Note: the PDK is modified. The flow below ran on IHP SG13G2 with a modified .lib file, in which the cells' delays, pin capacitances and power were randomly rescaled. The results are therefore not those of the original IHP SG13G2. The other PDK files (.lef, .gds, wire RC) are unchanged.

`src/rtl/spi_cmd_decoder_pkg.sv`:
```
// Shared definitions for the SPI command decoder: opcodes, reply tags,
// FSM state encoding and a helper that builds the error reply word.
package spi_cmd_pkg;

    localparam logic [7:0] OP_NOP     = 8'h00;
    localparam logic [7:0] OP_WRITE   = 8'h01;
    localparam logic [7:0] OP_READ    = 8'h02;
    localparam logic [7:0] OP_STATUS  = 8'h03;

    localparam logic [7:0] TAG_WR_ACK = 8'hA1;
    localparam logic [7:0] TAG_ERR    = 8'hEE;

    typedef enum logic [1:0] {
        ST_IDLE       = 2'd0,
        ST_WR_PAYLOAD = 2'd1,
        ST_RD_DUMMY   = 2'd2
    } state_e;

    // Reply for a rejected command: error tag, opcode echoed in the low byte.
    function automatic logic [63:0] err_reply(input logic [7:0] opcode);
        return {TAG_ERR, 48'd0, opcode};
    endfunction

endpackage

```
`src/rtl/spi_cmd_decoder_edge.sv`:
```
// Rising-edge strobe for the SPI word receiver's "word held" level.
// A level that is already high while reset is asserted is masked until it
// has been seen low once, so a stale word never produces a strobe.
module spi_cmd_edge (
    input  logic clk,
    input  logic reset,
    input  logic word_received,
    output logic word_strobe
);

    logic word_received_q;
    logic word_received_d;
    logic block_q;
    logic block_d;

    // Next-state for the delayed level and the post-reset mask.
    always_comb begin
        word_received_d = word_received;
        block_d         = block_q & word_received;
    end

    // Edge-detect and mask registers; the mask captures the level during reset.
    always_ff @(posedge clk) begin
        if (reset) begin
            word_received_q <= 1'b0;
            block_q         <= word_received;
        end else begin
            word_received_q <= word_received_d;
            block_q         <= block_d;
        end
    end

    assign word_strobe = word_received & ~word_received_q & ~block_q;

endmodule

```
`src/rtl/spi_cmd_decoder.sv`:
```
// SPI command decoder: decodes 64-bit command words from an SPI word
// receiver, maintains a 64-bit configuration register file and produces
// reply words for the SPI transmitter.
// Optional feature: define CMD_ERR_COUNT_EN to implement a saturating
// 16-bit rejected-command counter reported by STATUS.
module spi_cmd_decoder
    import spi_cmd_pkg::*;
#(
    parameter int          NUM_REGS = 8,
    parameter logic [7:0]  VERSION  = 8'h01
) (
    input  logic                     clk,
    input  logic                     reset,
    input  logic                     word_received,
    input  logic [63:0]              word_data_received,
    output logic [63:0]              word_send_data,
    output logic [64*NUM_REGS-1:0]   cfg_regs,
    output logic                     cfg_wr_stb,
    output logic [7:0]               cfg_wr_addr,
    output logic                     cmd_error,
    output logic                     busy
);

    localparam logic [8:0] ADDR_LIMIT = 9'(NUM_REGS);

    logic        word_strobe;
    logic [7:0]  opcode;
    logic [7:0]  cmd_addr;
    logic        addr_ok;
    logic [63:0] rd_data;
    logic [15:0] err_field;

    state_e      state_q, state_d;
    logic [7:0]  addr_q, addr_d;
    logic [63:0] word_send_data_q, word_send_data_d;
    logic        cfg_wr_stb_q, cfg_wr_stb_d;
    logic [7:0]  cfg_wr_addr_q, cfg_wr_addr_d;
    logic        cmd_error_q, cmd_error_d;
    logic        busy_q, busy_d;
    logic        reg_wr_en;
    logic [63:0] regs_q [NUM_REGS];
    logic [63:0] regs_d [NUM_REGS];

    spi_cmd_edge u_edge (
        .clk           (clk),
        .reset         (reset),
        .word_received (word_received),
        .word_strobe   (word_strobe)
    );

    assign opcode   = word_data_received[63:56];
    assign cmd_addr = word_data_received[7:0];
    assign addr_ok  = ({1'b0, cmd_addr} < ADDR_LIMIT);

    // Register read mux; out-of-range addresses never reach the reply.
    always_comb begin
        rd_data = 64'd0;
        for (int i = 0; i < NUM_REGS; i++) begin
            if (cmd_addr == 8'(i)) begin
                rd_data = regs_q[i];
            end else begin
                rd_data = rd_data;
            end
        end
    end

    // Command FSM next-state and reply/strobe outputs; acts only on a strobe.
    always_comb begin
        state_d          = state_q;
        addr_d           = addr_q;
        word_send_data_d = word_send_data_q;
        cfg_wr_stb_d     = 1'b0;
        cfg_wr_addr_d    = cfg_wr_addr_q;
        cmd_error_d      = 1'b0;
        reg_wr_en        = 1'b0;
        if (word_strobe) begin
            case (state_q)
                ST_IDLE: begin
                    case (opcode)
                        OP_NOP: begin
                            word_send_data_d = 64'd0;
                        end
                        OP_WRITE: begin
                            if (addr_ok) begin
                                addr_d           = cmd_addr;
                                state_d          = ST_WR_PAYLOAD;
                                word_send_data_d = {TAG_WR_ACK, 48'd0, cmd_addr};
                            end else begin
                                cmd_error_d      = 1'b1;
                                word_send_data_d = err_reply(opcode);
                            end
                        end
                        OP_READ: begin
                            if (addr_ok) begin
                                state_d          = ST_RD_DUMMY;
                                word_send_data_d = rd_data;
                            end else begin
                                cmd_error_d      = 1'b1;
                                word_send_data_d = err_reply(opcode);
                            end
                        end
                        OP_STATUS: begin
                            word_send_data_d = {VERSION, 8'(NUM_REGS), err_field, 32'd0};
                        end
                        default: begin
                            cmd_error_d      = 1'b1;
                            word_send_data_d = err_reply(opcode);
                        end
                    endcase
                end
                ST_WR_PAYLOAD: begin
                    // Payload is stored whole; its top byte is not an opcode.
                    reg_wr_en        = 1'b1;
                    cfg_wr_stb_d     = 1'b1;
                    cfg_wr_addr_d    = addr_q;
                    word_send_data_d = word_data_received;
                    state_d          = ST_IDLE;
                end
                ST_RD_DUMMY: begin
                    word_send_data_d = 64'd0;
                    state_d          = ST_IDLE;
                end
                default: begin
                    word_send_data_d = 64'd0;
                    state_d          = ST_IDLE;
                end
            endcase
        end else begin
            state_d = state_q;
        end
        busy_d = (state_d != ST_IDLE);
    end

    // Register file next value: single write port at the latched address.
    always_comb begin
        regs_d = regs_q;
        for (int i = 0; i < NUM_REGS; i++) begin
            if (reg_wr_en && (addr_q == 8'(i))) begin
                regs_d[i] = word_data_received;
            end else begin
                regs_d[i] = regs_q[i];
            end
        end
    end

    // FSM state, registered outputs and register file.
    always_ff @(posedge clk) begin
        if (reset) begin
            state_q          <= ST_IDLE;
            addr_q           <= 8'd0;
            word_send_data_q <= 64'd0;
            cfg_wr_stb_q     <= 1'b0;
            cfg_wr_addr_q    <= 8'd0;
            cmd_error_q      <= 1'b0;
            busy_q           <= 1'b0;
            for (int i = 0; i < NUM_REGS; i++) begin
                regs_q[i] <= 64'd0;
            end
        end else begin
            state_q          <= state_d;
            addr_q           <= addr_d;
            word_send_data_q <= word_send_data_d;
            cfg_wr_stb_q     <= cfg_wr_stb_d;
            cfg_wr_addr_q    <= cfg_wr_addr_d;
            cmd_error_q      <= cmd_error_d;
            busy_q           <= busy_d;
            regs_q           <= regs_d;
        end
    end

`ifdef CMD_ERR_COUNT_EN
    logic [15:0] err_count_q, err_count_d;

    // Saturating count of rejected commands.
    always_comb begin
        if (cmd_error_d && (err_count_q != 16'hFFFF)) begin
            err_count_d = err_count_q + 16'd1;
        end else begin
            err_count_d = err_count_q;
        end
    end

    // Error counter register.
    always_ff @(posedge clk) begin
        if (reset) begin
            err_count_q <= 16'd0;
        end else begin
            err_count_q <= err_count_d;
        end
    end

    assign err_field = err_count_q;
`else
    assign err_field = 16'd0;
`endif

    for (genvar gi = 0; gi < NUM_REGS; gi++) begin : g_cfg_flat
        assign cfg_regs[64*gi +: 64] = regs_q[gi];
    end

    assign word_send_data = word_send_data_q;
    assign cfg_wr_stb     = cfg_wr_stb_q;
    assign cfg_wr_addr    = cfg_wr_addr_q;
    assign cmd_error      = cmd_error_q;
    assign busy           = busy_q;

endmodule

```
`config.mk`:
```
export PLATFORM = ihp-sg13g2
export DESIGN_NAME = spi_cmd_decoder
export DESIGN_NICKNAME = d
export VERILOG_FILES = /design/src/rtl/spi_cmd_decoder_pkg.sv /design/src/rtl/spi_cmd_decoder_edge.sv /design/src/rtl/spi_cmd_decoder.sv
export SDC_FILE = /design/constraint.sdc
export NUM_CORES = 1
export LEC_CHECK = 0
export CAP_MARGIN = 20
export CORE_ASPECT_RATIO = 2
export CORE_MARGIN = 17
export CORE_UTILIZATION = 28
export DETAILED_ROUTE_END_ITERATION = 12
export DONT_BUFFER_PORTS = 1
export GPL_TIMING_DRIVEN = 0
export LIB_FILES = /design/modified/sg13g2_stdcell_typ_1p20V_25C.lib
export MAX_ROUTING_LAYER = Metal4
export PLACE_DENSITY_LB_ADDON = 0.12
export SYNTH_ARGS = -nofsm -noshare
export SYNTH_HDL_FRONTEND = slang
export SYNTH_SLANG_ARGS = --single-unit
export TNS_END_PERCENT = 100
```
`constraint.sdc`:
```
create_clock -name clk -period 1.8 [get_ports clk]
set_input_delay 0.18 -clock clk [delete_from_list [all_inputs] [get_ports clk]]
set_output_delay 0.18 -clock clk [all_outputs]
set_load 0.05 [all_outputs]
```
`ihp-sg13g2_excerpts/config.mk`:
```
# Excerpt of ihp-sg13g2/config.mk
# A value set with ?= is a default, which the design's own settings replace.
export DONT_USE_CELLS += \
sg13g2_lgcp_1 \
sg13g2_sighold \
sg13g2_slgcp_1 \
sg13g2_dfrbp_2
export IO_PLACER_V ?= Metal2
export IO_PLACER_H ?= Metal3
export MIN_ROUTING_LAYER    ?= Metal2
export MAX_ROUTING_LAYER    ?= Metal5
```
`ihp-sg13g2_excerpts/tech.lef`:
```
# Excerpt of ihp-sg13g2/lef/sg13g2_tech.lef
LAYER Metal2
  TYPE ROUTING ;
  DIRECTION VERTICAL ;
  PITCH 0.48 ;
  WIDTH 0.20 ;
END Metal2
LAYER Metal3
  TYPE ROUTING ;
  DIRECTION HORIZONTAL ;
  PITCH 0.42 ;
  WIDTH 0.20 ;
END Metal3
LAYER Metal4
  TYPE ROUTING ;
  DIRECTION VERTICAL ;
  PITCH 0.48 ;
  WIDTH 0.20 ;
END Metal4
LAYER Metal5
  TYPE ROUTING ;
  DIRECTION HORIZONTAL ;
  PITCH 0.42 ;
  WIDTH 0.20 ;
END Metal5
# Excerpt of ihp-sg13g2/lef/sg13g2_stdcell.lef
SITE CoreSite
  CLASS CORE ;
  SIZE 0.48 BY 3.78 ;
END CoreSite
```
`ihp-sg13g2_excerpts/setRC.tcl`:
```
# Excerpt of ihp-sg13g2/setRC.tcl
# kohm/um and pF/um, for estimates until the routed wires are extracted.
set_layer_rc -layer Metal2 -resistance 2.53519E-03 -capacitance 1.69121E-04
set_layer_rc -layer Metal3 -resistance 1.54329E-03 -capacitance 1.82832E-04
set_layer_rc -layer Metal4 -resistance 6.31424E-04 -capacitance 1.66454E-04
set_layer_rc -layer Metal5 -resistance 6.84051E-04 -capacitance 8.57431E-05
set_wire_rc -signal -resistance 2.07259E-03 -capacitance 1.73072E-04
set_wire_rc -clock -resistance 2.48603E-03 -capacitance 1.44812E-04
```
`ihp-sg13g2_excerpts/modified/cells.lib`:
```
/* modified .lib (not the original values) */
/* Excerpt of the modified library that the flow read. Cells: for some kinds of gate, the type with
   the most instances after synthesis (run 1). It also covers part of the worst setup path after
   layout (run 1). Delay tables are given for some arcs of that path, cut to the rows and columns
   near its slews and loads. Further tables are examples, with their first few index points only.
   Everything else is left out. */
/* /design/modified/sg13g2_stdcell_typ_1p20V_25C.lib (modified) */
library (sg13g2_stdcell_typ_1p20V_25C) {
  delay_model : table_lookup;
  capacitive_load_unit (1,pf);
  leakage_power_unit : "1pW";
  time_unit : "1ns";
  voltage_unit : "1V";
  input_threshold_pct_fall : 50;
  input_threshold_pct_rise : 50;
  nom_voltage : 1.2;
  output_threshold_pct_fall : 50;
  output_threshold_pct_rise : 50;
  slew_lower_threshold_pct_fall : 20;
  slew_lower_threshold_pct_rise : 20;
  slew_upper_threshold_pct_fall : 80;
  slew_upper_threshold_pct_rise : 80;
  power_lut_template (POWER_7x7ds1) {
    variable_1 : input_transition_time;
    variable_2 : total_output_net_capacitance;
  }
  lu_table_template (TIMING_DELAY_7x7ds1) {
    variable_1 : input_net_transition;
    variable_2 : total_output_net_capacitance;
  }
  power_lut_template (passive_POWER_7x1ds1) {
    variable_1 : input_transition_time;
  }
  cell (sg13g2_a21oi_1) {
    area : 9.072;
    cell_leakage_power : 72.1205;
    pin (Y) {
      direction : "output";
      function : "!((A1*A2)+B1)";
      max_capacitance : 0.3;
      timing () {
        related_pin : "A2";
        timing_sense : negative_unate;
        timing_type : combinational;
        cell_rise (TIMING_DELAY_7x7ds1) {
          index_1 ("0.0966, 0.174");
          index_2 ("0.001, 0.0234");
          values ( \
            "0.157105, 0.415114", \
            "0.189257, 0.46773" \
          );
        }
      }
      internal_power () {
        related_pin : "B1";
        rise_power (POWER_7x7ds1) {
          index_1 ("0.0186, 0.0966, 0.174");
          index_2 ("0.001, 0.0234");
          values ( \
            "0.00143311, 0.00171904", \
            "0.00139512, 0.00156001", \
            "0.00149353, 0.00151109" \
          );
        }
      }
    }
    pin (A1) {
      direction : "input";
      capacitance : 0.00328517;
    }
    pin (A2) {
      direction : "input";
      capacitance : 0.00332394;
    }
    pin (B1) {
      direction : "input";
      capacitance : 0.00313734;
    }
  }
  cell (sg13g2_and2_1) {
    area : 9.072;
    cell_leakage_power : 149.995;
    pin (X) {
      direction : "output";
      function : "(A*B)";
      max_capacitance : 0.3;
      timing () {
        related_pin : "A";
        timing_sense : positive_unate;
        timing_type : combinational;
        cell_rise (TIMING_DELAY_7x7ds1) {
          index_1 ("0.0186, 0.0966");
          index_2 ("0.001, 0.0234");
          values ( \
            "0.0769051, 0.156695", \
            "0.114245, 0.195164" \
          );
        }
      }
    }
    pin (A) {
      direction : "input";
      capacitance : 0.00188149;
    }
    pin (B) {
      direction : "input";
      capacitance : 0.00187673;
    }
  }
  cell (sg13g2_buf_16) {
    area : 45.36;
    pin (X) {
      direction : "output";
      function : "A";
      max_capacitance : 4.8;
      timing () {
        related_pin : "A";
        timing_sense : positive_unate;
        timing_type : combinational;
        cell_fall (TIMING_DELAY_7x7ds1) {
          index_1 ("0.0186, 0.0966");
          index_2 ("0.001, 0.3744");
          values ( \
            "0.0852159, 0.174906", \
            "0.135212, 0.226649" \
          );
        }
      }
    }
    pin (A) {
      direction : "input";
      capacitance : 0.0124464;
    }
  }
  cell (sg13g2_buf_2) {
    area : 9.072;
    cell_leakage_power : 212.408;
    pin (X) {
      direction : "output";
      function : "A";
      max_capacitance : 0.6;
    }
    pin (A) {
      direction : "input";
      capacitance : 0.00191206;
    }
  }
  cell (sg13g2_dfrbpq_1) {
    area : 48.9888;
    cell_leakage_power : 515.621;
    pin (Q) {
      direction : "output";
      function : "IQ";
      max_capacitance : 0.3;
      timing () {
        related_pin : "CLK";
        timing_sense : non_unate;
        timing_type : rising_edge;
        cell_fall (TIMING_DELAY_7x7ds1) {
          index_1 ("0.0186, 0.0966");
          index_2 ("0.001, 0.0234");
          values ( \
            "0.194399, 0.263489", \
            "0.241786, 0.311035" \
          );
        }
      }
    }
    pin (CLK) {
      direction : "input";
      capacitance : 0.00229883;
      internal_power () {
        rise_power (passive_POWER_7x1ds1) {
          index_1 ("0.0186, 0.0966");
          values ( \
            "0.00662808, 0.0063963" \
          );
        }
      }
    }
    pin (D) {
      direction : "input";
      capacitance : 0.00117828;
    }
    pin (RESET_B) {
      direction : "input";
      capacitance : 0.00422193;
    }
    ff (IQ,IQN) {
      clear : "RESET_B'";
      clocked_on : "CLK";
      next_state : "D";
    }
  }
  cell (sg13g2_inv_1) {
    area : 5.4432;
    cell_leakage_power : 44.7323;
    pin (Y) {
      direction : "output";
      function : "!(A)";
      max_capacitance : 0.3;
      timing () {
        related_pin : "A";
        timing_sense : negative_unate;
        timing_type : combinational;
        cell_rise (TIMING_DELAY_7x7ds1) {
          index_1 ("0.0186, 0.0966, 0.174");
          index_2 ("0.001, 0.0234, 0.039");
          values ( \
            "0.03496, 0.144325, 0.217833", \
            "0.0677168, 0.216544, 0.292981", \
            "0.0840808, 0.273751, 0.359103" \
          );
        }
      }
    }
    pin (A) {
      direction : "input";
      capacitance : 0.0029248;
    }
  }
  cell (sg13g2_mux2_1) {
    area : 18.144;
    cell_leakage_power : 229.095;
    pin (X) {
      direction : "output";
      function : "(!S*A0)+(S*A1)";
      max_capacitance : 0.3;
      timing () {
        related_pin : "A0";
        timing_sense : positive_unate;
        timing_type : combinational;
        cell_rise (TIMING_DELAY_7x7ds1) {
          index_1 ("0.0186, 0.0966");
          index_2 ("0.001, 0.0234, 0.039");
          values ( \
            "0.133751, 0.25331, 0.32846", \
            "0.193875, 0.313996, 0.38931" \
          );
        }
      }
    }
    pin (A0) {
      direction : "input";
      capacitance : 0.00250249;
    }
    pin (A1) {
      direction : "input";
      capacitance : 0.00259615;
    }
    pin (S) {
      direction : "input";
      capacitance : 0.00454528;
    }
  }
  cell (sg13g2_nand2_1) {
    area : 7.2576;
    cell_leakage_power : 97.4947;
    pin (Y) {
      direction : "output";
      function : "!(A*B)";
      max_capacitance : 0.3;
      internal_power () {
        related_pin : "B";
        rise_power (POWER_7x7ds1) {
          index_1 ("0.0186, 0.0966");
          index_2 ("0.001, 0.0234, 0.039");
          values ( \
            "0.00117007, 0.00125857, 0.00124377", \
            "0.00107857, 0.00117692, 0.00118003" \
          );
        }
      }
    }
    pin (A) {
      direction : "input";
      capacitance : 0.0031168;
    }
    pin (B) {
      direction : "input";
      capacitance : 0.00321637;
    }
  }
  cell (sg13g2_nand2_2) {
    area : 10.8864;
    pin (Y) {
      direction : "output";
      function : "!(A*B)";
      max_capacitance : 0.6;
      timing () {
        related_pin : "B";
        timing_sense : negative_unate;
        timing_type : combinational;
        cell_fall (TIMING_DELAY_7x7ds1) {
          index_1 ("0.0966, 0.174");
          index_2 ("0.001, 0.0468, 0.078");
          values ( \
            "0.0900481, 0.26714, 0.372657", \
            "0.11104, 0.316674, 0.426971" \
          );
        }
      }
    }
    pin (A) {
      direction : "input";
      capacitance : 0.00603895;
    }
    pin (B) {
      direction : "input";
      capacitance : 0.00617018;
    }
  }
  cell (sg13g2_nor2_1) {
    area : 7.2576;
    cell_leakage_power : 86.2404;
    pin (Y) {
      direction : "output";
      function : "!(A+B)";
      max_capacitance : 0.3;
    }
    pin (A) {
      direction : "input";
      capacitance : 0.00291905;
    }
    pin (B) {
      direction : "input";
      capacitance : 0.0028023;
    }
  }
  cell (sg13g2_nor4_2) {
    area : 21.7728;
    pin (Y) {
      direction : "output";
      function : "!(A+B+C+D)";
      max_capacitance : 0.6;
      timing () {
        related_pin : "D";
        timing_sense : negative_unate;
        timing_type : combinational;
        cell_rise (TIMING_DELAY_7x7ds1) {
          index_1 ("0.0186, 0.0966");
          index_2 ("0.001, 0.0468");
          values ( \
            "0.0647565, 0.353511", \
            "0.0899987, 0.380152" \
          );
        }
      }
    }
    pin (A) {
      direction : "input";
      capacitance : 0.00552852;
    }
    pin (B) {
      direction : "input";
      capacitance : 0.00548847;
    }
    pin (C) {
      direction : "input";
      capacitance : 0.00544518;
    }
    pin (D) {
      direction : "input";
      capacitance : 0.00531261;
    }
  }
  cell (sg13g2_o21ai_1) {
    area : 9.072;
    cell_leakage_power : 98.7792;
    pin (Y) {
      direction : "output";
      function : "!((A1+A2)*B1)";
      max_capacitance : 0.3;
      timing () {
        related_pin : "A1";
        timing_sense : negative_unate;
        timing_type : combinational;
        cell_rise (TIMING_DELAY_7x7ds1) {
          index_1 ("0.0186, 0.0966");
          index_2 ("0.001, 0.0234");
          values ( \
            "0.0688467, 0.230336", \
            "0.0982087, 0.263713" \
          );
        }
      }
    }
    pin (A1) {
      direction : "input";
      capacitance : 0.00269724;
    }
    pin (A2) {
      direction : "input";
      capacitance : 0.00267248;
    }
    pin (B1) {
      direction : "input";
      capacitance : 0.0025677;
    }
  }
  cell (sg13g2_or2_1) {
    area : 9.072;
    cell_leakage_power : 76.9797;
    pin (X) {
      direction : "output";
      function : "(A+B)";
      max_capacitance : 0.3;
      timing () {
        related_pin : "A";
        timing_sense : positive_unate;
        timing_type : combinational;
        cell_rise (TIMING_DELAY_7x7ds1) {
          index_1 ("0.0186, 0.0966");
          index_2 ("0.001, 0.0234, 0.039");
          values ( \
            "0.060876, 0.132128, 0.179036", \
            "0.101013, 0.17283, 0.219795" \
          );
        }
      }
    }
    pin (A) {
      direction : "input";
      capacitance : 0.00232062;
    }
    pin (B) {
      direction : "input";
      capacitance : 0.00215929;
    }
  }
  cell (sg13g2_tiehi) {
    area : 7.2576;
    cell_leakage_power : 41.2269;
    pin (L_HI) {
      direction : "output";
      function : "1";
    }
  }
  cell (sg13g2_xor2_1) {
    area : 14.5152;
    cell_leakage_power : 194.058;
    pin (X) {
      direction : "output";
      function : "(A^B)";
      max_capacitance : 0.3;
      timing () {
        related_pin : "A";
        timing_sense : non_unate;
        timing_type : combinational;
        cell_rise (TIMING_DELAY_7x7ds1) {
          index_1 ("0.0186, 0.0966, 0.174");
          index_2 ("0.001, 0.0234, 0.039");
          values ( \
            "0.108643, 0.352734, 0.519911", \
            "0.161578, 0.413969, 0.58169", \
            "0.193973, 0.465516, 0.634641" \
          );
        }
      }
    }
    pin (A) {
      direction : "input";
      capacitance : 0.0063198;
    }
    pin (B) {
      direction : "input";
      capacitance : 0.00564917;
    }
  }
}
```
The following results are with the modified .lib, not the original.
* Yosys cells after proc, flatten, opt, wreduce, memory -nomap -nowiden
Index checks and enable logic that the tools add are counted.
** Word-level totals
- Word-level logic and storage cells :: 83
- Output and inout port bits :: 587
- Register bits after elaboration :: 599
** Operators by class
- Reduce and logical (&&, ||, !) cells :: 18
- $lt $le $gt $ge :: 1
- Equal/unequal tests :: 18
- Mux-type cells :: 22
- Bitwise gates (word level) :: 7
** Operators by type and width (number)
- 2-to-1 mux 64 bit :: 9
- case mux 64 bit (4 select lines) :: 1
- case mux 64 bit (2 select lines) :: 1
- equality test 8 x 3 -> 1 bit (second input constant) :: 8
- 2-to-1 mux 63 bit :: 1
- equality test 8 x 2 -> 1 bit (second input constant) :: 6
- equality test 8 x 1 -> 1 bit (second input constant) :: 3
- zero test 8 bit :: 3
- logical AND 1 bit :: 8
- < comparator 8 x 4 -> 1 bit (second input constant) :: 1
- 2-to-1 mux 2 bit :: 4
- 2-to-1 mux 1 bit :: 4
- inverter 1 bit :: 4
- case mux 2 bit (2 select lines) :: 1
- AND reduction 4 bit :: 1
- OR reduction 2 bit :: 2
- AND 1 bit :: 3
- OR reduction 3 bit :: 1
- equality test 2 x 1 -> 1 bit (second input constant) :: 1
- zero test 2 bit :: 1
- case mux 1 bit (2 select lines) :: 1
- AND reduction 2 bit :: 1
- nonzero test 2 bit :: 1

* Depth between registers and ports, before layout
Gate-level depths: netlist (run 1).
- Word-level depth :: 12
- Gate-level depth with buffers :: 12
- Mapped depth without buffers :: 5

* Hierarchy
A second synthesis (run 1) with hierarchy kept.
** Second synthesis, totals
- Cell total of the unflattened synthesis :: 3404
- Area total of the unflattened synthesis :: 58615.5 um^2
** Modules (own cells, without submodules)
- spi_cmd_decoder :: cells an instance 3396, instances 1, area each 58464.9 um^2
- spi_cmd_edge :: cells an instance 8, instances 1, area each 150.6 um^2

* Worst setup path after synthesis (run 1)
OpenSTA, ideal clock, no wires.
- Path type :: reg2reg
- Start point :: reg state_q[0]
- End point :: reg regs_q (netlist bit cfg_regs[232])
- Path slack :: -0.028 ns
- Path buffers :: 7
- Stages on the path, launching flop included :: 13
- Clock period less this slack :: 1.828 ns
- Data arrival time :: 1.643 ns
- Cells stage by stage :: dfrbpq_1 buf_8 nor2b_2 buf_8 nand3_1 buf_4 buf_8 or4_1 buf_1 buf_8 buf_4 nand2_1 a21oi_1
** On the way
- Word-level cells in the longest chain between the ends :: 4
** RTL lines
- start, declared :: line spi_cmd_decoder.sv:33 : state_e state_q, state_d;
- start signal, assigned :: line spi_cmd_decoder.sv:160 : state_q <= state_d;
- equality test 2 x 1 -> 1 bit :: line spi_cmd_decoder.sv:77 : case (state_q)
- 2-to-1 mux 1 bit :: line spi_cmd_decoder.sv:77
- 2-to-1 mux 1 bit
- logical AND 1 bit :: line spi_cmd_decoder.sv:138 : if (reg_wr_en && (addr_q == 8'(i))) begin
- end signal, assigned :: line spi_cmd_decoder.sv:167 : regs_q <= regs_d;
- end, declared :: line spi_cmd_decoder.sv:41 : logic [63:0] regs_q [NUM_REGS];
Every way passes these cells.
A chain may end at the register's enable or synchronous reset.

* Final worst setup path (run 1)
- Start point :: reg state_q[1]
- End point :: reg regs_q (netlist bit cfg_regs[377])
The elaborated chain is that of the path after synthesis.

* Cells and area after synthesis (run 1), for the excerpt's cell types
** Cells by type
- nand2_1 :: number 900, total area 6531.8 um^2
- a21oi_1 :: number 621, total area 5633.7 um^2
- dfrbpq_1 :: number 599, total area 29344.3 um^2
- nand2_2 :: number 207, total area 2253.5 um^2
- buf_2 :: number 129, total area 1170.3 um^2
- mux2_1 :: number 100, total area 1814.4 um^2
- o21ai_1 :: number 82, total area 743.9 um^2
- nor2_1 :: number 59, total area 428.2 um^2
- and2_1 :: number 30, total area 272.2 um^2
- inv_1 :: number 13, total area 70.8 um^2
- nor4_2 :: number 12, total area 261.3 um^2
- or2_1 :: number 9, total area 81.6 um^2
- buf_16 :: number 2, total area 90.7 um^2
- xor2_1 :: number 1, total area 14.5 um^2
- tiehi :: number 1, total area 7.3 um^2
- other types (24) :: number 681, total area 9426.0 um^2
- all cells :: number 3446, total area 58144.4 um^2

* Worst setup path after layout (run 1), arc by arc
With extracted wires. A load is pins plus wire; the timer also models wire resistance, so a delay can differ from the table's value at that load.
** Start of the path
- Path type :: reg2reg
- Launch clock arrival :: 0.4802 ns
** Arcs
- dfrbpq_1 :: pins CLK->Q, edges rise->fall, wire delay to the input 0.0000 ns, input slew 0.0380 ns, fanout 1, load 0.0072 pF, arc delay 0.2252 ns
- buf_8 :: pins A->X, edges fall->fall, wire delay to the input 0.0001 ns, input slew 0.0392 ns, fanout 6, load 0.0310 pF, arc delay 0.1125 ns
- nor2b_2 :: pins A->Y, edges fall->rise, wire delay to the input 0.0008 ns, input slew 0.0365 ns, fanout 1, load 0.0071 pF, arc delay 0.0563 ns
- buf_8 :: pins A->X, edges rise->rise, wire delay to the input 0.0000 ns, input slew 0.0508 ns, fanout 2, load 0.0092 pF, arc delay 0.1009 ns
- nand3_1 :: pins A->Y, edges rise->fall, wire delay to the input 0.0000 ns, input slew 0.0267 ns, fanout 1, load 0.0179 pF, arc delay 0.2358 ns
- buf_4 :: pins A->X, edges fall->fall, wire delay to the input 0.0004 ns, input slew 0.2642 ns, fanout 2, load 0.0202 pF, arc delay 0.2152 ns
- buf_16 :: pins A->X, edges fall->fall, wire delay to the input 0.0003 ns, input slew 0.0534 ns, fanout 2, load 0.0212 pF, arc delay 0.1124 ns
- buf_16 :: pins A->X, edges fall->fall, wire delay to the input 0.0004 ns, input slew 0.0285 ns, fanout 8, load 0.0450 pF, arc delay 0.1020 ns
- buf_1 :: pins A->X, edges fall->fall, wire delay to the input 0.0003 ns, input slew 0.0327 ns, fanout 1, load 0.0076 pF, arc delay 0.1010 ns
- nor4_2 :: pins D->Y, edges fall->rise, wire delay to the input 0.0001 ns, input slew 0.0442 ns, fanout 2, load 0.0098 pF, arc delay 0.1285 ns
- buf_8 :: pins A->X, edges rise->rise, wire delay to the input 0.0001 ns, input slew 0.1614 ns, fanout 2, load 0.0224 pF, arc delay 0.1659 ns
- buf_16 :: pins A->X, edges rise->rise, wire delay to the input 0.0005 ns, input slew 0.0418 ns, fanout 5, load 0.1861 pF, arc delay 0.1268 ns
- buf_16 :: pins A->X, edges rise->rise, wire delay to the input 0.0013 ns, input slew 0.0794 ns, fanout 2, load 0.0383 pF, arc delay 0.1251 ns
- buf_16 :: pins A->X, edges rise->rise, wire delay to the input 0.0013 ns, input slew 0.0349 ns, fanout 2, load 0.0196 pF, arc delay 0.0912 ns
- buf_2 :: pins A->X, edges rise->rise, wire delay to the input 0.0000 ns, input slew 0.0265 ns, fanout 2, load 0.0354 pF, arc delay 0.1512 ns
- nand2_2 :: pins B->Y, edges rise->fall, wire delay to the input 0.0015 ns, input slew 0.1095 ns, fanout 1, load 0.0037 pF, arc delay 0.1043 ns
- a21oi_1 :: pins A2->Y, edges fall->rise, wire delay to the input 0.0000 ns, input slew 0.1397 ns, fanout 1, load 0.0015 pF, arc delay 0.1815 ns
** At the end point
- Data arrival time :: 2.8230 ns
- Required time :: 2.0860 ns
- Path slack :: -0.7370 ns

The following results are with the modified .lib, not the original.
==> results.json, run 1 <==
{
  "hold_path_class": "input port to register",
  "rsz0062_at_grt": "true",
  "metal3_layer_wire_length_in_the_routed_design_mm": 143,
  "critical-path-top-delay-family": "buffers and inverters",
  "violations": "max-fanout violations, negative setup slack",
  "tritoncts": "built",
  "design.portCount": 654,
  "timing_worst_slew_pin_value_ps": 876,
  "cap_viol_max_count": 0,
  "report.final.slew_viol_count": 0,
  "synth_ff_type": "sg13g2_dfrbpq_1",
  "dpl-instance-area_mm2": 0.0656,
  "initialDrtViolationCount": 3670,
  "finalSetupViolations": 598,
  "synthDominantCellAreaShare_pct": 50.5,
  "metal4_wirelength_mm": 39.4,
  "ys_ff_latch": 599,
  "post_synth_instance_area_mm2": 0.0581,
  "postLayoutCellArea_mm2": 0.0855,
  "clock_sink_count": 599,
  "drt-wirelength-per-cell_um": 71.1,
  "clk_pin_slew_ps": 40,
  "cpMaxStageDelayCell": "sg13g2_nand3_1",
  "seq_area_frac_synth_pct": 50.5,
  "port_buffers": 0,
  "clkLatencyLatePin_ps": 500,
  "die_x_um": 356,
  "comb_power_share_pct": 9.7,
  "crit_type": "register to register",
  "root_buffer": "sg13g2_buf_16",
  "grt_pass1_vias": 30400,
  "yosysTopAreaCell": "sg13g2_dfrbpq_1",
  "vdd_ir_drop_max_mv": 24.8,
  "antenna-diode-count": 0,
  "fp.dieH_um": 678,
  "drt-total-wl_mm": 337,
  "worstSetupStartpointType": "register",
  "final_hold_violations": 0,
  "dp_hpwl_mm": 267,
  "ys_types": 39,
  "timing.final.crit_share_pct": 141,
  "ys_top_cells_by_count": "sg13g2_nand2_1, sg13g2_a21oi_1, sg13g2_dfrbpq_1",
  "crit_path_end_kind": "register",
  "cts.path.max_buffers": 3,
  "drv_fanout": 1,
  "worst_clock_skew_ps": 25.4,
  "detailedPlace.worstSlack_ps": -4310,
  "setup_ws_ps": -737,
  "nFillCells": 12600,
  "starting_density_of_the_core_pct": 28.3,
  "cp.required_ps": 2090,
  "critical-path-top-cell-by-count": "sg13g2_buf_16",
  "cellLeakagePower_nw": 6270,
  "grt.total_usage_pct": 24.2,
  "fmax_mhz": 394,
  "post-synth-top-count-cell": "sg13g2_nand2_1",
  "dr_total_vias": 33300,
  "timing.final.crit_period_ps": 2540,
  "power.sequential.fraction_pct": 42.7,
  "grt_overflow_total": 0,
  "numCtsBuffers": 92,
  "critical_path.max_fanout": 8,
  "power_density_mw_per_mm2": 299,
  "detailedRoute.firstPassIterationCount": 5,
  "final_net_count": 4804,
  "run_status": "finished with violations",
  "drive_gt1_share_pct": 36.4,
  "crit_buf_inv": 11,
  "gp_routability_congestion": 0.673,
  "syn_avg_cell_area_um2": 16.9,
  "netSwitchingFraction_pct": 23.0,
  "dieArea_mm2": 0.242,
  "post-route-util_pct": 41.6,
  "switching_power_w": 0.00590,
  "stage_delay_of_the_slowest_cell_on_the_critical_path_ps": 240,
  "pin_count_of_the_biggest_net_entering_global_routing": 17,
  "synth_top_cells_by_area": "sg13g2_dfrbpq_1, sg13g2_nand2_1, sg13g2_a21oi_1, sg13g2_nand2_2, sg13g2_buf_8",
  "crit_path_cell_trace": "buf_8 -> nor2b_2 -> buf_8 -> nand3_1 -> buf_4 -> buf_16 -> buf_16 -> buf_1 -> nor4_2 -> buf_8 -> buf_16 -> buf_16 -> buf_16 -> buf_2 -> nand2_2 -> a21oi_1",
  "route.top_layer_used": "Metal4",
  "yosysWarningCount": 1,
  "antenna_left": 0,
  "h_tree_lvl_count": 4,
  "tapcell.inserted": 0,
  "intPower_w": 0.0197,
  "worst_slew_margin_rel_pct": 65.0,
  "clock_power_share_pct": 47.7,
  "core_region_area_mm2": 0.205,
  "grt_antenna_before_repair": 13,
  "worstPathArrival_ps": 2820,
  "grt_first_pass_wirelength_mm": 413,
  "post_synth_inst_count": 3446,
  "core.rowCount": 169,
  "drt_drc_violations_left": 0,
  "avgViaCountPerCell": 7.03,
  "wl_metal2_mm": 154,
  "areaGrowthSynthToFinish_pct": 47.0,
  "hold_slack_ps": 98.4
}
[cell usage in the layout, fill, tap and decap left out, drive strengths merged]
master          n
dlygate4sd3    42
tiehi         599
and2           30
nand2b         17
a22oi          92
nand3          35
and3           29
or3             5
a221oi         77
inv            15
a21o           16
or2             9
nand4          10
nand3b          8
o21ai          82
mux2          100
buf          1065
nor3           17
or4             8
mux4           28
nor2b          17
nor4           28
nor2           62
a21oi         624
nand2        1107
and4           19
dfrbpq        599
xor2            1
[worst paths after layout]
path              slack (ps)                    from                         end  depth (start not counted)
setup / recovery        -740   state_q[1]$_SDFF_PP0_  cfg_regs[377]$_SDFFE_PP0P_                         16
hold / removal           100  word_data_received[37]  cfg_regs[485]$_SDFFE_PP0P_                          3
setup reg to reg        -740   state_q[1]$_SDFF_PP0_  cfg_regs[377]$_SDFFE_PP0P_                         16
hold reg to reg          350  addr_q[7]$_SDFFE_PP0P_      addr_q[7]$_SDFFE_PP0P_                          1
[tightest hold or removal path, stage by stage]
cell	delay [ps]
sg13g2_buf_2	160
sg13g2_nand2_2	80
sg13g2_a21oi_1	100
[power groups by stage]
stage | Combinational [W] | Sequential (W) | Clock (W)
after floorplan | 0.000760 | 0.0110 | 0
after global placement | 0.00164 | 0.0110 | 0
after detailed placement | 0.00192 | 0.0110 | 0
after CTS | 0.00239 | 0.0109 | 0.0121
after global routing | 0.00258 | 0.0109 | 0.0126
final | 0.00247 | 0.0109 | 0.0122
[repair_timing]
| item | CTS | global route |
|---|---|---|
| endpoints found under the setup margin | 594 | 598 |
| gates resized for setup | 1176 | 711 |
| hold endpoints to repair | 47 | 1 |
| hold buffers | 41 | 1 |
| pin swaps | 297 | 275 |
| setup buffers | 163 | 76 |
[state kept, by name, indices dropped and copies added, names as in the netlist]
| register | flops |
|---|---|
| addr_q | 8 |
| busy | 1 |
| cfg_regs | 512 |
| cfg_wr_addr | 8 |
| cfg_wr_stb | 1 |
| cmd_error | 1 |
| state_q | 2 |
| u_edge.block_q | 1 |
| u_edge.word_received_q | 1 |
| word_send_data | 64 |
[metrics by stage]
| step | instances | total power, W | setup TNS (ps) |
|---|---|---|---|
| floorplan | 4044 | 0.0118 | -3.76 |
| global placement | 4044 | 0.0127 | -426800 |
| detailed placement | 4381 | 0.0130 | -1202670 |
| CTS | 4672 | 0.0254 | -361030 |
| global route | 4741 | 0.0261 | -397450 |
| finish | 4741 | 0.0256 | -312860 |
[kinds of logic (layout without fill, tap and decap cells)]
| family | after synthesis | count (layout) | share of synthesized area [%] |
|---|---|---|---|
| buffers and inverters | 425 | 1122 | 9.06 |
| other | 1 | 599 | 0.0125 |
| AOI/OAI and AO/OA | 891 | 891 | 15.0 |
| xor gates and xnor gates | 1 | 1 | 0.0250 |
| DFF | 599 | 599 | 50.5 |
| muxes | 128 | 128 | 4.96 |
| and+or+nand+nor | 1401 | 1401 | 20.4 |
[cell type report]
type | count | area [um2] | share of cell area [%]
inverter | 15 | 107 | 0.125
tie | 599 | 4350 | 5.08
clock buffer | 98 | 4410 | 5.16
multi-input combinational | 2421 | 26900 | 31.5
sequential | 599 | 29400 | 34.4
timing repair buffer | 616 | 12200 | 14.3
buffer | 393 | 8130 | 9.51
[routing by layer]
| layer | vias to the layer above | GRT usage, % |
|---|---|---|
| Metal1 | 14300 | - |
| Metal2 | 16800 | 40.3 |
| Metal3 | 2208 | 26.5 |
| Metal4 | 0 | 5.16 |
| Metal5 | - | - |
No activity file was read; power rests on OpenSTA's default activity.
==> run 2, diff against run 1 <==
- ABC_AREA: unset -> 1
The following results are with the modified .lib, not the original.
==> run 2 against run 1 <==
  * The run still ends with max-fanout violations, negative setup slack unresolved
  * Fmax is 14% higher
  * Sequential cell count stayed put
  * Wire length is 14% lower
  * Critical path depth is 1 lower
  * Critical path type unchanged
  * Design area is 2.8% lower
  * Sequential share of layout area is 0.97 points higher
  * Synthesized area is 4.2% lower
  * Total power is 5.9% lower
  * Die area is 3.9% lower
  * Synthesized cell count is 2.7% higher
  * Hold slack better by 11 ps
  * Sequential power hardly changed
==> results.json, run 2 <==
{
  "nFillCells": 12000,
  "cap_viol_max_count": 0,
  "post-synth-top-count-cell": "sg13g2_dfrbpq_1",
  "power_density_mw_per_mm2": 290,
  "run_status": "finished with violations",
  "drive_gt1_share_pct": 21.5,
  "drt_drc_violations_left": 0,
  "port_buffers": 0,
  "ys_top_cells_by_count": "sg13g2_dfrbpq_1, sg13g2_o21ai_1, sg13g2_nor2_1",
  "areaGrowthSynthToFinish_pct": 49.1,
  "starting_density_of_the_core_pct": 28.2,
  "cp.required_ps": 2090,
  "yosysTopAreaCell": "sg13g2_dfrbpq_1",
  "report.final.slew_viol_count": 0,
  "tritoncts": "built",
  "cpMaxStageDelayCell": "sg13g2_dfrbpq_2",
  "final_net_count": 4864,
  "grt.total_usage_pct": 21.7,
  "critical-path-top-delay-family": "buffers and inverters",
  "syn_avg_cell_area_um2": 15.7,
  "root_buffer": "sg13g2_buf_16",
  "grt_antenna_before_repair": 18,
  "gp_routability_congestion": 0.671,
  "h_tree_lvl_count": 4,
  "timing.final.crit_period_ps": 2220,
  "numCtsBuffers": 92,
  "grt_pass1_vias": 29500,
  "crit_path_cell_trace": "nor3_2 -> buf_8 -> inv_8 -> nor2_2 -> nand2_2 -> buf_1 -> buf_1 -> nor3_2 -> buf_8 -> buf_1 -> buf_8 -> buf_16 -> buf_16 -> o21ai_1 -> a21oi_2",
  "avgViaCountPerCell": 6.64,
  "post_synth_inst_count": 3540,
  "largest_register_ffs": 512,
  "detailedPlace.worstSlack_ps": -3100,
  "yosysWarningCount": 1,
  "power_w": 0.0241,
  "worst_setup_path_startpoint": "u_edge.block_q$_DFF_P_",
  "worstSetupStartpointType": "register",
  "tapcell.inserted": 0,
  "drt-total-wl_mm": 290,
  "fmax_mhz": 451,
  "final_cell_count_no_fill": 4810,
  "design.portCount": 654,
  "crit_path_end_kind": "register",
  "layout_common_cells": "sg13g2_tiehi, sg13g2_dfrbpq_1, sg13g2_o21ai_1, sg13g2_nor2_1, sg13g2_buf_16",
  "die_x_um": 349,
  "dieArea_mm2": 0.232,
  "critical_path.max_fanout": 8,
  "timing.final.crit_share_pct": 123,
  "rsz0062_at_grt": "true",
  "cellLeakagePower_nw": 6110,
  "ys_types": 31,
  "timing_worst_slew_pin_value_ps": 617,
  "place_inst": 4398,
  "worstPathArrival_ps": 2510,
  "grt_overflow_total": 0,
  "dp_hpwl_mm": 232,
  "drt-wirelength-per-cell_um": 60.2,
  "stage_delay_of_the_slowest_cell_on_the_critical_path_ps": 240,
  "crit_type": "register to register",
  "hold_path_class": "input port to register",
  "initialDrtViolationCount": 3282,
  "final_common_cell": "sg13g2_tiehi",
  "synthDominantCellAreaShare_pct": 52.7,
  "pin_count_of_the_biggest_net_entering_global_routing": 17,
  "grt_first_pass_wirelength_mm": 365,
  "seq_area_frac_synth_pct": 52.7,
  "ys_ff_latch": 599,
  "fp.dieH_um": 665,
  "antenna_left": 0,
  "dr_total_vias": 32000,
  "vdd_ir_drop_max_mv": 5.62,
  "worst_clock_skew_ps": 19.6,
  "reg2reg_from": "u_edge.block_q$_DFF_P_",
  "core.rowCount": 166,
  "clk_pin_slew_ps": 40,
  "drv_fanout": 4,
  "synth_ff_type": "sg13g2_dfrbpq_1",
  "cts.path.max_buffers": 3,
  "detailedRoute.firstPassIterationCount": 7,
  "violations": "max-fanout violations, negative setup slack",
  "setup_ws_ps": -417,
  "worst_slew_margin_rel_pct": 75.4,
  "clock_sink_count": 599,
  "worst_hold_startpoint": "word_data_received[25]",
  "post_synth_instance_area_mm2": 0.0557,
  "crit_buf_inv": 9,
  "finalSetupViolations": 579,
  "final_hold_violations": 0,
  "clkLatencyLatePin_ps": 480,
  "core_region_area_mm2": 0.198,
  "synth_top_cells_by_area": "sg13g2_dfrbpq_1, sg13g2_o21ai_1, sg13g2_a21oi_1, sg13g2_nor2_1, sg13g2_nor2b_1"
}
## run 2: worst reg2reg max path: cells and delay by family (launching register included)
| kind | cells | stage delay (ps) |
|---|---|---|
| AO/OA/AOI/OAI | 2 | 260 |
| AND/OR/NAND/NOR | 4 | 460 |
| buffers and inverters | 9 | 1060 |
| flip-flops | 1 | 240 |
## run 2: repair_timing
| item | 4_1_cts | 5_1_grt |
|---|---|---|
| endpoints found under the setup margin | 589 | 587 |
| endpoints found under the hold margin | 58 | 1 |
| setup buffers | 218 | 101 |
| resized for setup | 1363 | 339 |
| hold buffers | 59 | 1 |
| pin swaps | 49 | 21 |
## run 2: logic make-up (layout without fill, tap and decap cells)
group                  after synthesis  count (layout)  share of synthesized area [%]
AOI/OAI and AO/OA                 1126            1126                           19.2
DFF                                599             599                           52.7
other                                1             608                         0.0130
and+or+nand+nor                   1237            1237                           18.3
buffers and inverters              577            1240                           9.85
## run 2: metrics by stage
step,TNS [ps],util (%),area [um2],hold WS [ps]
after floorplan,0,-,60100,282
after global placement,-324370,30.4,60100,311
after detailed placement,-795190,31.4,62000,316
after CTS,-179040,41.0,81100,5.56
after global routing,-199170,42.0,83000,12.6
final,-135460,42.1,83100,110
## run 2: worst paths after layout
path	cells after the start	slack [ps]	endpoint
max reg2reg	15	-420	cfg_regs[333]$_SDFFE_PP0P_
max	15	-420	cfg_regs[333]$_SDFFE_PP0P_
min reg2reg	1	400	addr_q[6]$_SDFFE_PP0P_
min	3	110	cfg_regs[281]$_SDFFE_PP0P_
## run 2: cell type report
cell class	count	area, um2	area share, %
flip-flops and latches	599	29300	35.3
multi-input cells	2363	22400	27.0
repair buffers	612	15000	18.0
plain buffers	306	6200	7.47
clock buffers	98	4410	5.31
tie cells	599	4350	5.23
inverters	224	1310	1.57
diodes	9	49.0	0.0590
## run 2: where the power goes
group	switching [W]	internal [W]	total, W
logic	0.000873	0.000267	0.00114
registers	0.0000568	0.0108	0.0109
clock network	0.00401	0.00806	0.0121
## run 2: metal layers
layer / wire [um] / vias up / track usage, %
Metal1: - / 14100 / -
Metal2: 140000 / 16000 / 38.3
Metal3: 120000 / 1821 / 23.2
Metal4: 29900 / 0 / 3.34
Metal5: 0 / - / -
==> run 3, diff against run 2 <==
- clock period: 1.8 -> 2.6 ns (I/O delays scaled with it)
The following results are with the modified .lib, not the original.
==> run 3 against run 2 <==
  * The run ends with max-fanout violations unresolved
  * Clock skew fell by 8.7 ps
  * Global-route usage fell by 0.40 points
  * Sequential share of layout area rose by 7.6 points
  * Sequential cell count did not move
  * Final cell count fell by 5.7%
  * Via count fell by 4.9%
  * Register-to-register slack improved by 520 ps
  * First-iteration DRC count fell by 0.55%
  * Combinational power fell by 40%
  * Setup slack improved by 440 ps
  * Design area fell by 18%
  * Critical path type is now input port to register
  * Largest power group unchanged
==> results.json, run 3 (synthesis results as in run 2) <==
{
  "run_status": "finished with violations",
  "violations": "max-fanout violations",
  "tritoncts": "built",
  "r2r_end": "cfg_regs[377]$_SDFFE_PP0P_",
  "clock_sink_count": 599,
  "core_region_area_mm2": 0.198,
  "cp.required_ps": 2910,
  "switching_power_w": 0.00338,
  "crit_path_end_kind": "register",
  "grt_pass1_vias": 28100,
  "layout_common_cells": "sg13g2_dfrbpq_1, sg13g2_tiehi, sg13g2_o21ai_1, sg13g2_nor2_1, sg13g2_a21oi_1",
  "worst_slew_margin_rel_pct": 68.8,
  "initialDrtViolationCount": 3264,
  "hold_path_class": "input port to register",
  "fp.dieH_um": 665,
  "largest_register_ffs": 512,
  "dieArea_mm2": 0.232,
  "cap_viol_max_count": 0,
  "gp_routability_congestion": 0.680,
  "antenna_left": 0,
  "power_density_mw_per_mm2": 242,
  "critical-path-top-delay-family": "buffers and inverters",
  "pin_count_of_the_biggest_net_entering_global_routing": 17,
  "cellLeakagePower_nw": 6250,
  "dr_total_vias": 30400,
  "critical_path.max_fanout": 8,
  "intPower_w": 0.0132,
  "hold_slack_ps": 114,
  "timing.final.crit_share_pct": 99.2,
  "grt_overflow_total": 0,
  "drt_drc_violations_left": 0,
  "setup_ws_ps": 20.5,
  "reg2reg_from": "state_q[0]$_SDFF_PP0_",
  "totalNegativeSetupSlack_ps": 0,
  "holdPathStages": 3,
  "vdd_ir_drop_max_mv": 6.50,
  "worst_clock_skew_ps": 10.9,
  "place_inst": 4398,
  "detailedRoute.firstPassIterationCount": 5,
  "final_net_count": 4588,
  "clk_pin_slew_ps": 30,
  "worst_hold_startpoint": "word_data_received[41]",
  "crit_path_cell_trace": "buf_1 -> nor2_1 -> nand2_2 -> nor2_2 -> nand2b_1 -> buf_2 -> buf_2 -> buf_1 -> nor2b_1 -> nor2_1 -> nand2_1 -> nor2_1 -> nor2_1 -> nor2b_1 -> nor2_1",
  "clock_power_share_pct": 50.5,
  "postLayoutCellArea_mm2": 0.0683,
  "reg2reg_setup_slack_ps": 100,
  "die_x_um": 349,
  "netSwitchingFraction_pct": 20.4,
  "grt_first_pass_wirelength_mm": 356,
  "timing_worst_slew_pin_value_ps": 782,
  "port_buffers": 0,
  "report.final.slew_viol_count": 0,
  "crit_type": "input port to register",
  "tapcell.inserted": 0,
  "root_buffer": "sg13g2_buf_16",
  "final_hold_violations": 0,
  "timing.reg2reg.worst_path_depth": 14,
  "drt-total-wl_mm": 283,
  "final_cell_count_no_fill": 4537,
  "starting_density_of_the_core_pct": 28.2,
  "numCtsBuffers": 92,
  "wl_metal2_mm": 141,
  "drive_gt1_share_pct": 12.5,
  "stage_delay_of_the_slowest_cell_on_the_critical_path_ps": 630,
  "timing.final.crit_period_ps": 2580,
  "grt_antenna_before_repair": 21,
  "detailedPlace.worstSlack_ps": -2380,
  "finalSetupViolations": 0,
  "critical-path-top-cell-by-count": "sg13g2_nor2_1",
  "cts.path.max_buffers": 3,
  "worstPathArrival_ps": 2890,
  "dpl-instance-area_mm2": 0.0620,
  "power.sequential.fraction_pct": 45.4,
  "metal4_wirelength_mm": 23.9,
  "metal3_layer_wire_length_in_the_routed_design_mm": 118,
  "fmax_mhz": 388,
  "comb_power_share_pct": 4.1,
  "design.portCount": 654,
  "crit_buf_inv": 4,
  "clkLatencyLatePin_ps": 480,
  "holdPathEnd": "cfg_regs[297]$_SDFFE_PP0P_",
  "dp_hpwl_mm": 233,
  "h_tree_lvl_count": 4,
  "cpMaxStageDelayCell": "sg13g2_buf_1",
  "grt.total_usage_pct": 21.3,
  "avgViaCountPerCell": 6.70,
  "core.rowCount": 166,
  "drv_fanout": 5,
  "drt-wirelength-per-cell_um": 62.4,
  "areaGrowthSynthToFinish_pct": 22.6,
  "worstSetupStartpointType": "input port"
}
[run 3: power by group through the flow]
stage                     clock [W]  combinational [W]  sequential [W]
after floorplan                   0           0.000296         0.00760
after global placement            0           0.000578         0.00761
after detailed placement          0           0.000644         0.00761
after CTS                   0.00832           0.000661         0.00752
after global routing        0.00867           0.000751         0.00752
final                       0.00836           0.000685         0.00752
[run 3: metal layers]
metal   track usage (%)  share of wire [%]  vias to the layer above
Metal5                -                  0                        -
Metal4             2.00                8.4                        0
Metal3             22.9                 42                     1637
Metal2             38.7                 50                    15200
Metal1                -                  -                    13600
[run 3: how the worst max path moves through the flow]
| stage | endpoint | startpoint | cells after the start |
|---|---|---|---|
| floorplan | cfg_regs[156]$_SDFFE_PP0P_ | word_received | 14 |
| global placement | word_send_data[4]$_SDFFE_PP0P_ | word_data_received[7] | 14 |
| detailed placement | word_send_data[7]$_SDFFE_PP0P_ | word_data_received[1] | 18 |
| CTS | cfg_regs[133]$_SDFFE_PP0P_ | state_q[0]$_SDFF_PP0_ | 14 |
| global route | cfg_regs[468]$_SDFFE_PP0P_ | state_q[0]$_SDFF_PP0_ | 13 |
| finish | word_send_data[27]$_SDFFE_PP0P_ | word_data_received[7] | 15 |
[run 3: metrics by stage]
stage          total power [W]  utilization (%)
2_1_floorplan          0.00790                -
3_3_place_gp           0.00818             30.4
3_5_place_dp           0.00825             31.4
4_1_cts                 0.0165             34.1
5_1_grt                 0.0169             34.5
6_report                0.0166             34.6
[run 3: cell type report]
| cell class | count | area, um2 |
|---|---|---|
| Fill cell | 13000 | 129000 |
| Inverter | 224 | 1270 |
| Clock buffer | 98 | 4410 |
| Multi-Input combinational cell | 2363 | 21000 |
| Tie cell | 599 | 4350 |
| Timing Repair Buffer | 289 | 3370 |
| Buffer | 353 | 4490 |
| Antenna cell | 12 | 65.3 |
| Sequential cell | 599 | 29300 |
[run 3: repair_timing]
item,CTS,global route
hold buffers,10,9
gates resized for setup,207,132
hold endpoints to repair,11,9
pin swaps,2,4
setup buffers,3,7
endpoints found under the setup margin,570,494
[run 3: worst reg2reg max path, stage delays in order, from the launching register on]
cell and delay [ps]:
sg13g2_dfrbpq_1 250, sg13g2_inv_2 80, sg13g2_nor2_2 140, sg13g2_inv_8 90, sg13g2_buf_8 140, sg13g2_nor2_2 110, sg13g2_nand2_2 160, sg13g2_buf_2 180
sg13g2_nor3_2 100, sg13g2_buf_8 150, sg13g2_buf_4 160, sg13g2_buf_8 160, sg13g2_buf_4 180, sg13g2_buf_4 220, sg13g2_a21oi_1 170
